--- src/rtl/generador_pwm_servos.sv ---
// Four-channel hobby-servo PWM generator sharing one period counter; angles latch at period boundaries.
// Optional: define SERVO_SLEW_EN to limit each shadow angle to a bounded step per period.
module generador_pwm_servos #(
  parameter int CICLOS_US      = 50,
  parameter int PERIODO_US     = 20000,
  parameter int PULSO_MIN_US   = 500,
  parameter int PASO_US        = 10,
  parameter int ANGULO_MAX     = 180,
  parameter int ANGULO_INICIAL = 90
) (
  input  logic       clk,
  input  logic       reset_n,
  input  logic       habilitar,
  input  logic [7:0] angulo_servo_1,
  input  logic [7:0] angulo_servo_2,
  input  logic [7:0] angulo_servo_3,
  input  logic [7:0] angulo_servo_4,
  output logic [3:0] pwm,
  output logic       inicio_periodo,
  output logic       activo
);

  localparam int CW = $clog2(PERIODO_US);
  localparam int PW = (CICLOS_US > 1) ? $clog2(CICLOS_US) : 1;
  localparam logic [7:0] ANG_MAX = 8'(ANGULO_MAX);
  localparam logic [7:0] ANG_INI = 8'(ANGULO_INICIAL);

  typedef enum logic {APAGADO, ACTIVO} estado_t;

  estado_t       estado_reg;
  logic [PW-1:0] presc_reg;
  logic [CW-1:0] cont_us_reg;
  logic          inicio_reg;
  logic          activo_reg;
  logic          tick_us;
  logic          fin_periodo;
  logic          cargar;
  logic [7:0]    angulo_in [4];

  assign angulo_in[0] = angulo_servo_1;
  assign angulo_in[1] = angulo_servo_2;
  assign angulo_in[2] = angulo_servo_3;
  assign angulo_in[3] = angulo_servo_4;

  assign tick_us     = (estado_reg == ACTIVO) && (presc_reg == PW'(CICLOS_US - 1));
  assign fin_periodo = tick_us && (cont_us_reg == CW'(PERIODO_US - 1));
  // Shadows change only where a new period begins, so a pulse is never cut or stretched.
  assign cargar      = fin_periodo || ((estado_reg == APAGADO) && habilitar);

  assign inicio_periodo = inicio_reg;
  assign activo         = activo_reg;

  always_ff @(posedge clk or negedge reset_n) begin
    if (!reset_n) begin
      estado_reg  <= APAGADO;
      presc_reg   <= '0;
      cont_us_reg <= '0;
      inicio_reg  <= 1'b0;
      activo_reg  <= 1'b0;
    end else begin
      case (estado_reg)
        APAGADO: begin
          presc_reg   <= '0;
          cont_us_reg <= '0;
          inicio_reg  <= habilitar;
          activo_reg  <= habilitar;
          if (habilitar) estado_reg <= ACTIVO;
        end
        ACTIVO: begin
          presc_reg <= tick_us ? '0 : presc_reg + 1'b1;
          if (fin_periodo)  cont_us_reg <= '0;
          else if (tick_us) cont_us_reg <= cont_us_reg + 1'b1;
          inicio_reg <= fin_periodo && habilitar;
          activo_reg <= !(fin_periodo && !habilitar);
          if (fin_periodo && !habilitar) estado_reg <= APAGADO;
        end
        default: estado_reg <= APAGADO;
      endcase
    end
  end

  genvar gi;
  generate
    for (gi = 0; gi < 4; gi++) begin : g_canal
      logic [7:0]  objetivo;
      logic [7:0]  sombra_reg;
      logic [7:0]  sombra_next;
      logic [15:0] ancho_us;
      logic        pwm_reg;

      assign objetivo = (angulo_in[gi] > ANG_MAX) ? ANG_MAX : angulo_in[gi];

`ifdef SERVO_SLEW_EN
      localparam logic [7:0] SLEW_GRADOS = 8'd2;
      always_comb begin
        sombra_next = objetivo;
        if (objetivo > sombra_reg) begin
          if (objetivo - sombra_reg > SLEW_GRADOS) sombra_next = sombra_reg + SLEW_GRADOS;
        end else if (sombra_reg - objetivo > SLEW_GRADOS) begin
          sombra_next = sombra_reg - SLEW_GRADOS;
        end
      end
`else
      always_comb begin
        sombra_next = objetivo;
      end
`endif

      assign ancho_us = 16'(PULSO_MIN_US) + 16'(sombra_reg) * 16'(PASO_US);

      always_ff @(posedge clk or negedge reset_n) begin
        if (!reset_n) begin
          sombra_reg <= ANG_INI;
          pwm_reg    <= 1'b0;
        end else begin
          if (cargar) sombra_reg <= sombra_next;
          pwm_reg <= (estado_reg == ACTIVO) && (16'(cont_us_reg) < ancho_us);
        end
      end

      assign pwm[gi] = pwm_reg;
    end
  endgenerate

endmodule
--- config.mk ---
export PLATFORM = asap7
export DESIGN_NAME = generador_pwm_servos
export DESIGN_NICKNAME = d
export VERILOG_FILES = /design/src/rtl/generador_pwm_servos.sv
export SDC_FILE = /design/constraint.sdc
export NUM_CORES = 1
export LEC_CHECK = 0
export BUFFER_PORTS_ARGS = -buffer_cell BUFx4_ASAP7_75t_R
export CORE_ASPECT_RATIO = 2
export CORE_MARGIN = 1.5
export CORE_UTILIZATION = 55
export CORNER = BC
export CTS_BUF_LIST = BUFx4_ASAP7_75t_R BUFx8_ASAP7_75t_R
export DETAILED_ROUTE_END_ITERATION = 16
export PLACE_DENSITY = 0.88
export SLEW_MARGIN = 5
export SYNTH_ARGS = -nofsm -noshare
export SYNTH_HDL_FRONTEND = slang
export SYNTH_SLANG_ARGS = --single-unit
--- constraint.sdc ---
# times in ps, capacitances in fF
create_clock -name clk -period 420 [get_ports clk]
set_input_delay 126 -clock clk [delete_from_list [all_inputs] [get_ports clk]]
set_output_delay 126 -clock clk [all_outputs]
set_load 3 [all_outputs]
==> impl_metrics.csv, run 1 <==
group,metric,value,unit
critical_path,r2r-end,"g_canal[1].pwm_reg",
timing,clock_skew,3.49,ps
clocking,hold_buffers,0,
detailed_routing,drcViolationCount,0,
detailed_routing,drtAntennaViolNets,0,
floorplan,rows,66,
critical_path,worst-setup-path-type,"reg2reg",
place,dp_hpwl,1.29,mm
critical_path,path_max_fanout,4,
clocking,cts_num_sinks,59,
detailed_routing,drt-m2-wl,494,um
power,power.leakage,61.5,nW
final_layout,final_util,62.3,%
yosys,ys_warn_count,1,
critical_path,endpoint,"g_canal[1].pwm_reg",
timing,setup_violations,0,
power,p_sw,0.324,mW
critical_path,r2r_slack,17,ps
critical_path,startpoint,"g_canal[1].sombra_reg[2]",
power,vdd_drop_max,2310,uV
timing,worst_pin_slew,142,ps
final_layout,area_growth,10.7,%
floorplan,die_height,21.2,um
job,maxCapViolCount,0,
clocking,htreeDepth,3,
final_layout,final_common_cell,"INVx1",
clocking,cts_tree,"built",
critical_path,crit_chain,"OR2x2 -> FAx1 -> INVx1 -> OR3x1 -> AND2x2 -> OA33x2 -> XNOR2x1 -> OAI21x1 -> AND2x2 -> FAx1 -> OR2x2 -> AO221x1 -> OR4x1 -> OA21x2 -> OA211x2",
timing,hold_violations,0,
clocking,clock_path_buffers,2,
yosys,ys_ff_latch,59,
floorplan,coreArea,162,um2
final_layout,n_antenna_cell,0,
yosys,async_reset_ff_share,100,%
clocking,path_clk_slew,17,ps
power,p_int,0.512,mW
clocking,cts_inserted_buffers,9,
timing,fmax,2.48,GHz
detailed_routing,m3RoutedLength,1.04,mm
detailed_routing,top_layer,"M5",
final_layout,regArea,22.4,um2
final_layout,layout_common_cells,"INVx1, DFFASRHQNx1, TIEHIx1, XNOR2x2, BUFx4",
timing,rsz0062_at_grt,"false",
grt,grt_pass1_wl,2.83,mm
grt,grt_overflow,0,
detailed_routing,m4_length,129,um
place,globalplace.congestion,0.551,
final_layout,fill_cells,849,
power,sw_frac_of_total,38.8,%
final_layout,drive_above_1_share,38.5,%
critical_path,reg2regPathDepth,15,
yosys,synthTopCellsByArea,"DFFASRHQNx1, XNOR2x2, AO21x1",
power,p_per_area,8310,nW/um2
yosys,syn_area_per_cell,0.128,um2
grt,grt_max_degree,60,
detailed_routing,vias,6692,
grt,grt_use_total,8.20,%
timing,finalSetupTns,0,ps
timing,slew_headroom,55.6,%
timing,fin_crit_sh,95.8,%
min_path,hp-class,"reg2reg",
clocking,insertion_delay,48,ps
power,comb_power_share,52.4,%
detailed_routing,avgRoutedWirePerCell,1.87,um
power,p_total,0.837,mW
yosys,ys_seq_area_share,24.6,%
final_layout,num-nets-final,828,
timing,slew_viol_final,0,
floorplan,dieArea,256,um2
critical_path,slowest_delay,53,ps
yosys,yosysTopAreaCellShare,24.6,%
detailed_routing,drt-initial-drc-count,161,
final_layout,multi_input_area,60.9,um2
detailed_routing,viasPerCell,7.26,
critical_path,cp.arrival,446,ps
outcome,status,"complete, no violations",
grt,grt_pass1_vias,6290,
clocking,cts_resized,0,
timing,fin_ws,17.5,ps
yosys,synthesis.area,91.0,um2
power,p_seq_share,27.3,%
yosys,netlist_instances,710,
final_layout,largest_reg_flops,32,
power,clkPwrFrac,20.3,%
clocking,clockRootBuffer,"BUFx4",
critical_path,crit_slowest_cell,"FAx1",
critical_path,setup.worst_path.start_class,"register",
critical_path,end_kind,"register",
clocking,postCtsSetupBuffers,0,
floorplan,dieWidth,12.1,um
detailed_routing,drt_pass1_iterations,4,
floorplan,ios,41,
yosys,ys_types,50,
yosys,yosysTopAreaCell,"DFFASRHQNx1",
floorplan,initial_core_util,56.3,%
yosys,synthFlopType,"DFFASRHQNx1",
critical_path,rr_startpoint,"g_canal[1].sombra_reg[2]",
critical_path,cp.required,463,ps
place,dp_slack,21.0,ps
timing,post-route-min-period,403,ps
detailed_routing,finalWirelength,1.72,mm
place,io_buffers,40,
min_path,hp-start,"presc_reg[4]",
-- critical path: cells and delay by family (launching register included) --
kind | cells | cell delay [ps]
and+or+nand+nor | 6 | 127
AOI/OAI and AO/OA | 5 | 108
adders and majority gates | 2 | 78
DFF | 1 | 44
xor gates and xnor gates | 1 | 24
buffers and inverters | 1 | 17
-- per-layer routing --
layer | vias up | global-route usage [%]
M4 | 54 | 1.45
M1 | 2550 | -
M2 | 3731 | 14.3
M6 | 0 | 0
M7 | - | 0
M3 | 357 | 20.5
M5 | 0 | 2.72
-- power groups by stage --
stage                     combinational, mW  sequential, mW  clock, mW
final                                 0.438           0.228      0.170
after global routing                  0.455           0.231      0.178
after CTS                             0.438           0.228      0.172
after detailed placement              0.437           0.233          0
after global placement                0.432           0.232          0
after floorplan                       0.412           0.213          0
-- worst min path at each step --
stage                   endpoint  slack, ps  cells past startpoint
detailed placement  presc_reg[4]         51                      2
global route        presc_reg[4]         53                      2
global placement    presc_reg[4]         50                      2
floorplan           presc_reg[4]         49                      2
CTS                 presc_reg[4]         51                      2
finish              presc_reg[4]         51                      2
-- stage by stage --
stage | instances | cell area, um2 | hold slack, ps
after global routing | 922 | 101 | 53.3
after floorplan | 768 | 93.5 | 48.5
after CTS | 922 | 101 | 50.9
after detailed placement | 906 | 99.0 | 50.7
final | 922 | 101 | 50.6
after global placement | 905 | 98.8 | 50.4
-- synth_stat cells (2+ instances only) --
cell type / instances
INVx2: 4
OR2x2: 23
AND4x2: 2
MAJx2: 16
BUFx2: 42
AO211x2: 3
AOI22x1: 3
NAND2x1: 29
INVx1: 61
OA22x2: 14
XNOR2x1: 8
BUFx6f: 2
OA21x2: 31
NAND3x1: 6
OR3x1: 38
AO32x1: 10
OR5x1: 6
AOI221x1: 2
AND4x1: 10
AOI211x1: 8
AND3x1: 28
AO22x1: 18
FAx1: 8
XNOR2x2: 50
AND2x2: 30
XOR2x2: 17
DFFASRHQNx1: 59
NOR2x1: 35
OR4x1: 11
AOI21x1: 7
AO221x1: 10
BUFx3: 12
OA31x2: 2
OA211x2: 23
OAI21x1: 21
AO21x1: 47
-- area by class of cell --
type | instances | area share (%)
Multi-Input combinational cell | 526 | 60.5
Sequential cell | 59 | 22.2
Timing Repair Buffer | 65 | 6.34
Tap cell | 132 | 3.82
Inverter | 65 | 2.88
Tie cell | 59 | 2.56
Clock buffer | 12 | 1.36
Clock inverter | 4 | 0.290
-- cell families after synthesis --
| family | count (synthesis) | synth area share (%) |
|---|---|---|
| flops | 59 | 24.6 |
| simple gates | 224 | 22.9 |
| fa+ha+maj | 24 | 4.10 |
| buf+inv | 124 | 8.40 |
| xor+xnor | 75 | 13.3 |
| other cells | 1 | 0.0481 |
| compound gates | 203 | 26.7 |
Note: power is estimated with default switching activity, not from simulation.
==> run 2, diff against run 1 <==
--- a/config.mk
+++ b/config.mk
@@ -12,6 +12,7 @@
 export CORNER = BC
 export CTS_BUF_LIST = BUFx4_ASAP7_75t_R BUFx8_ASAP7_75t_R
 export DETAILED_ROUTE_END_ITERATION = 16
+export MAX_ROUTING_LAYER = M5
 export PLACE_DENSITY = 0.88
 export SLEW_MARGIN = 5
 export SYNTH_ARGS = -nofsm -noshare
==> run 2 against run 1 <==
  * Cell count is the same
  * Maximum frequency shrank 0.43%
  * Global-route usage grew 2.5 points
  * Critical path type unchanged
  * Highest routed layer unchanged
  * Routed wire length shrank 0.41%
  * Non-clock buffer count is the same
  * Register-to-register slack lost 2 ps
  * Flip-flop and latch count is the same
  * First-iteration DRC count shrank 19%
  * Clock skew is essentially flat
==> impl_metrics.csv, run 2 (synthesis gave the netlist of run 1 again) <==
group,metric,value,unit
timing,rsz0062_at_grt,"false",
power,p_sw,0.324,mW
grt,grt_pass1_vias,6198,
timing,clock_skew,3.49,ps
clocking,path_clk_slew,17,ps
timing,slew_headroom,53.2,%
clocking,postCtsSetupBuffers,0,
power,p_total,0.841,mW
final_layout,n_antenna_cell,0,
clocking,cts_inserted_buffers,9,
detailed_routing,m3RoutedLength,1.03,mm
power,sw_frac_of_total,38.5,%
critical_path,cp.required,464,ps
final_layout,final_util,62.3,%
floorplan,die_height,21.2,um
critical_path,worst-setup-path-type,"reg2reg",
final_layout,num-nets-final,828,
grt,grt_use_total,10.7,%
final_layout,final_cells,922,
clocking,insertion_delay,48,ps
timing,finalSetupTns,0,ps
floorplan,ios,41,
detailed_routing,viasPerCell,7.14,
detailed_routing,m4_length,125,um
clocking,cts_num_sinks,59,
timing,hold_violations,0,
detailed_routing,drt_pass1_iterations,4,
timing,worst_pin_slew,150,ps
power,p_int,0.517,mW
final_layout,regArea,22.4,um2
final_layout,area_growth,10.7,%
min_path,hp-class,"reg2reg",
power,clkPwrFrac,20.8,%
critical_path,path_max_fanout,4,
timing,fin_crit_sh,96.3,%
timing,fin_hold_ws,50.6,ps
job,maxCapViolCount,0,
critical_path,setup.worst_path.start_class,"register",
timing,post-route-min-period,404,ps
power,power.leakage,61.6,nW
timing,slew_viol_final,0,
power,p_seq_share,27.1,%
critical_path,slowest_delay,53,ps
floorplan,dieWidth,12.1,um
final_layout,fill_cells,839,
floorplan,initial_core_util,56.3,%
detailed_routing,finalWirelength,1.72,mm
clocking,htreeDepth,3,
clocking,clockRootBuffer,"BUFx4",
critical_path,end_kind,"register",
grt,grt_pass1_wl,2.82,mm
detailed_routing,avgRoutedWirePerCell,1.86,um
place,io_buffers,40,
power,vdd_drop_max,2140,uV
detailed_routing,drtAntennaViolNets,0,
critical_path,crit_slowest_cell,"FAx1",
grt,grt_overflow,0,
clocking,cts_tree,"built",
power,comb_power_share,52.1,%
grt,grt_max_degree,60,
clocking,cts_resized,0,
floorplan,coreArea,162,um2
place,globalplace.congestion,0.612,
place,placed_cell_area,99.0,um2
clocking,clock_path_buffers,2,
clocking,hold_buffers,0,
floorplan,dieArea,256,um2
final_layout,fin_area,101,um2
floorplan,rows,66,
place,dp_hpwl,1.29,mm
detailed_routing,drcViolationCount,0,
final_layout,final_common_cell,"INVx1",
place,dp.cells,906,
final_layout,multi_input_area,60.9,um2
detailed_routing,drt-initial-drc-count,130,
final_layout,layout_common_cells,"INVx1, DFFASRHQNx1, TIEHIx1, XNOR2x2, BUFx4",
timing,fmax,2.47,GHz
place,dp_slack,18.1,ps
critical_path,cp.arrival,448,ps
final_layout,drive_above_1_share,38.5,%
power,p_per_area,8350,nW/um2
detailed_routing,vias,6583,
final_layout,largest_reg_flops,32,
timing,fin_ws,15.7,ps
timing,setup_violations,0,
critical_path,crit_chain,"OR2x2 -> FAx1 -> INVx1 -> OR3x1 -> AND2x2 -> OA33x2 -> XNOR2x1 -> OAI21x1 -> AND2x2 -> FAx1 -> OR2x2 -> AO221x1 -> OR4x1 -> OA21x2 -> OA211x2",
outcome,status,"complete, no violations",
detailed_routing,drt-m2-wl,505,um
## run 2: cell count changes in the layout (fill, tap and decap cells not counted)
cell / before / now
BUFx4: 50 / 49
BUFx8: 2 / 3
INVx3: 2 / 3
INVx4: 1 / 0
## run 2: area by class of cell
type | instances | share of cell area (%)
tap | 132 | 3.82
sequential | 59 | 22.2
clock inverter | 4 | 0.275
multi-input combinational | 526 | 60.5
clock buffer | 12 | 1.43
tie | 59 | 2.56
timing repair buffer | 65 | 6.34
inverter | 65 | 2.88
## run 2: final timing paths
kind,from,endpoint,slack [ps],cells past startpoint
max,g_canal[1].sombra_reg[2],g_canal[1].pwm_reg,16,15
min,presc_reg[4],presc_reg[4],51,2
max reg2reg,g_canal[1].sombra_reg[2],g_canal[1].pwm_reg,16,15
min reg2reg,presc_reg[4],presc_reg[4],51,2
max in group asynchronous,reset_n,g_canal[3].sombra_reg[6],251,1
min in group asynchronous,reset_n,g_canal[0].sombra_reg[7],89,1
## run 2: power by group through the flow
stage          clock network [mW]  logic (mW)  registers, mW
2_1_floorplan                   0       0.412          0.213
3_3_place_gp                    0       0.432          0.232
3_5_place_dp                    0       0.436          0.232
4_1_cts                     0.176       0.438          0.228
5_1_grt                     0.181       0.456          0.230
6_report                    0.175       0.438          0.228
## run 2: per-layer routing
metal	GRT usage (%)	vias up	share of wire (%)
M1	-	2552	-
M2	14.8	3656	29
M3	19.8	332	60
M4	1.69	43	7.3
M5	2.75	0	3.3
M6	-	0	0
M7	-	-	0
## run 2: critical path, delay by kind of cell, from the launching register on
family	cells	cell delay, ps
simple gates	6	128
compound gates	5	109
buf+inv	1	17
xor+xnor	1	24
flops	1	43
fa+ha+maj	2	78
==> run 3, diff against run 2 <==
--- a/config.mk
+++ b/config.mk
@@ -5,6 +5,7 @@
 export SDC_FILE = /design/constraint.sdc
 export NUM_CORES = 1
 export LEC_CHECK = 0
+export ABC_AREA = 1
 export BUFFER_PORTS_ARGS = -buffer_cell BUFx4_ASAP7_75t_R
 export CORE_ASPECT_RATIO = 2
 export CORE_MARGIN = 1.5
==> run 3 against run 2 <==
  * Worst setup slack improved by 41 ps
  * Hold slack got worse by 2.4 ps
  * Count of clock-buffer cells in the layout fell by 2
  * Via count shrank 16%
  * Sequential share of layout area is 1.1 points higher
  * Maximum frequency rose by 11%
  * Cell count decreased by 1.7%
  * Area after synthesis shrank 4.6%
  * Clock skew grew 0.40 ps
  * Combinational power is 62% higher
  * Design area is 4.7% lower
  * Critical path type unchanged
==> impl_metrics.csv, run 3 <==
group,metric,value,unit
clocking,clockRootBuffer,"BUFx4",
power,clkPwrFrac,13.5,%
timing,fin_crit_sh,86.5,%
yosys,async_reset_ff_share,100,%
floorplan,dieArea,247,um2
yosys,yosysMostFrequentCell,"INVx1",
timing,clock_skew,3.88,ps
yosys,synthTopCellsByArea,"DFFASRHQNx1, XOR2x2, NOR2x1",
power,p_sw,0.498,mW
timing,slew_headroom,53.5,%
detailed_routing,avgRoutedWirePerCell,1.47,um
clocking,cts_resized,0,
clocking,hold_buffers,0,
clocking,clock_path_buffers,2,
timing,worst_pin_slew,149,ps
critical_path,slowest_delay,61,ps
critical_path,r2r_slack,57,ps
clocking,cts_num_sinks,59,
critical_path,cp.required,454,ps
detailed_routing,drtAntennaViolNets,0,
power,p_per_area,11500,nW/um2
floorplan,dieWidth,11.9,um
clocking,cts_inserted_buffers,9,
grt,grt_pass1_wl,2.34,mm
yosys,syn_area_per_cell,0.126,um2
detailed_routing,drt_pass1_iterations,4,
final_layout,num-nets-final,814,
detailed_routing,drt-initial-drc-count,95,
place,globalplace.congestion,0.625,
detailed_routing,viasPerCell,6.12,
final_layout,final_cells,906,
final_layout,n_antenna_cell,0,
critical_path,reg2regPathDepth,15,
clocking,cts_tree,"built",
critical_path,crit_slowest_cell,"DFFASRHQNx1",
place,dp_hpwl,1.16,mm
timing,post-route-min-period,363,ps
power,p_seq_share,22.3,%
yosys,ys_seq_area_share,25.8,%
min_path,hp-start,"g_canal[1].sombra_reg[2]",
critical_path,cp.arrival,398,ps
clocking,postCtsSetupBuffers,0,
critical_path,startpoint,"g_canal[0].sombra_reg[2]",
final_layout,drive_above_1_share,26.7,%
timing,rsz0062_at_grt,"false",
min_path,hold_end,"g_canal[1].sombra_reg[2]",
min_path,hold_path_depth,1,
critical_path,end_kind,"register",
grt,grt_use_total,9.29,%
power,comb_power_share,64.2,%
floorplan,rows,65,
timing,setup_violations,0,
yosys,synthesis.area,86.9,um2
grt,grt_pass1_vias,5560,
floorplan,coreArea,155,um2
detailed_routing,finalWirelength,1.33,mm
clocking,insertion_delay,47,ps
floorplan,initial_core_util,55.9,%
detailed_routing,drcViolationCount,0,
yosys,ys_top_cells_by_count,"INVx1, NOR2x1, NAND2x1, XOR2x2, DFFASRHQNx1",
final_layout,fill_cells,809,
timing,fmax,2.75,GHz
power,power.leakage,57.3,nW
yosys,ys_ff_latch,59,
timing,hold_violations,0,
clocking,path_clk_slew,17,ps
critical_path,crit_chain,"INVx2 -> NAND2x2 -> FAx1 -> AOI21x1 -> NAND2x1 -> NOR2x2 -> NAND2x2 -> NOR2x2 -> NOR2x1 -> FAx1 -> XOR2x2 -> AOI21x1 -> NAND2x2 -> OAI21x1 -> AOI21x1",
yosys,synthFlopType,"DFFASRHQNx1",
critical_path,rr_startpoint,"g_canal[0].sombra_reg[2]",
clocking,htreeDepth,3,
floorplan,die_height,20.8,um
min_path,hp-class,"reg2reg",
yosys,ys_types,39,
yosys,yosysTopAreaCell,"DFFASRHQNx1",
critical_path,path_max_fanout,5,
floorplan,ios,41,
final_layout,largest_reg_flops,32,
critical_path,r2r-end,"g_canal[0].pwm_reg",
job,maxCapViolCount,0,
place,io_buffers,40,
detailed_routing,vias,5544,
power,vdd_drop_max,2990,uV
critical_path,worst-setup-path-type,"reg2reg",
final_layout,area_growth,10.6,%
yosys,netlist_instances,689,
critical_path,setup.worst_path.start_class,"register",
power,sw_frac_of_total,45.0,%
outcome,status,"complete, no violations",
yosys,yosysTopAreaCellShare,25.8,%
timing,slew_viol_final,0,
power,p_int,0.609,mW
yosys,ys_warn_count,1,
timing,finalSetupTns,0,ps
place,dp.cells,890,
final_layout,final_common_cell,"INVx1",
final_layout,layout_common_cells,"INVx1, NOR2x1, NAND2x1, XOR2x2",
grt,grt_max_degree,60,
grt,grt_overflow,0,
run 3: changes by cell type after synthesis, sizes merged, moves of 15 or more:
cell   delta
AOI21    +31
XNOR2    -40
OA21     -15
OA211    -19
OR3      -39
INV      +34
BUF      -31
XOR2     +51
NAND2    +43
NOR2     +43
OR2      -18
OAI21    +31
run 3: through the flow:
stage               worst slack (ps)  area, um2  hold slack, ps  utilization, %  total power, mW
floorplan                       77.1       89.4            45.6               -            0.917
global placement                67.7       94.5            47.5            60.8            0.953
detailed placement              59.5       94.5            48.6            60.8            0.964
CTS                             57.4       96.0            48.8            61.8             1.11
global route                    37.4       96.0            50.3            61.8             1.15
finish                          56.5       96.0            48.2            61.8             1.11
run 3: power groups by stage:
stage          Combinational, mW  Sequential, mW  Clock (mW)
2_1_floorplan              0.681           0.236           0
4_1_cts                    0.714           0.247       0.151
6_report                   0.711           0.247       0.150
3_5_place_dp               0.712           0.252           0
3_3_place_gp               0.703           0.250           0
5_1_grt                    0.743           0.250       0.159
run 3: worst max-delay path: cells and delay by family, from the launching register on:
family          cells  cell delay (ps)
simple gates        7              102
fa+ha+maj           2               95
flops               1               61
compound gates      4               46
xor+xnor            1               33
buf+inv             1               11
run 3: layout make-up:
class                           instances  area, um2  area share [%]
Timing Repair Buffer                   41       4.17            4.34
Tap cell                              130       3.79            3.95
Sequential cell                        59       22.4            23.3
Clock inverter                          6      0.481           0.501
Multi-Input combinational cell        502       57.2            59.5
Clock buffer                           10       1.02            1.06
Inverter                               99       4.45            4.63
Tie cell                               59       2.58            2.69
run 3: how the worst max path moves through the flow:
stage                               to  slack [ps]  cells past startpoint
detailed placement  g_canal[0].pwm_reg          59                     15
global placement    g_canal[0].pwm_reg          68                     15
finish              g_canal[0].pwm_reg          57                     15
CTS                 g_canal[0].pwm_reg          57                     15
floorplan           g_canal[0].pwm_reg          77                     15
global route        g_canal[0].pwm_reg          37                     15
run 3: kinds of logic (layout without fill, tap and decap cells):
family / after synthesis / count (layout) / share of synthesized area (%)
and+or+nand+nor: 225 / 225 / 24.8
AOI/OAI and AO/OA: 175 / 175 / 22.0
buffers and inverters: 127 / 156 / 8.36
xor gates and xnor gates: 86 / 86 / 16.0
DFF: 59 / 59 / 25.8
adders and majority gates: 16 / 16 / 3.09
other: 1 / 59 / 0.0504
run 3: layer usage:
| layer | up-vias | routed length, um | global-route usage, % |
|---|---|---|---|
| M2 | 3048 | 418 | 12.8 |
| M4 | 33 | 60 | 1.12 |
| M5 | 0 | 52 | 2.68 |
| M7 | - | 0 | - |
| M6 | 0 | 0 | - |
| M1 | 2282 | - | - |
| M3 | 181 | 801 | 17.4 |
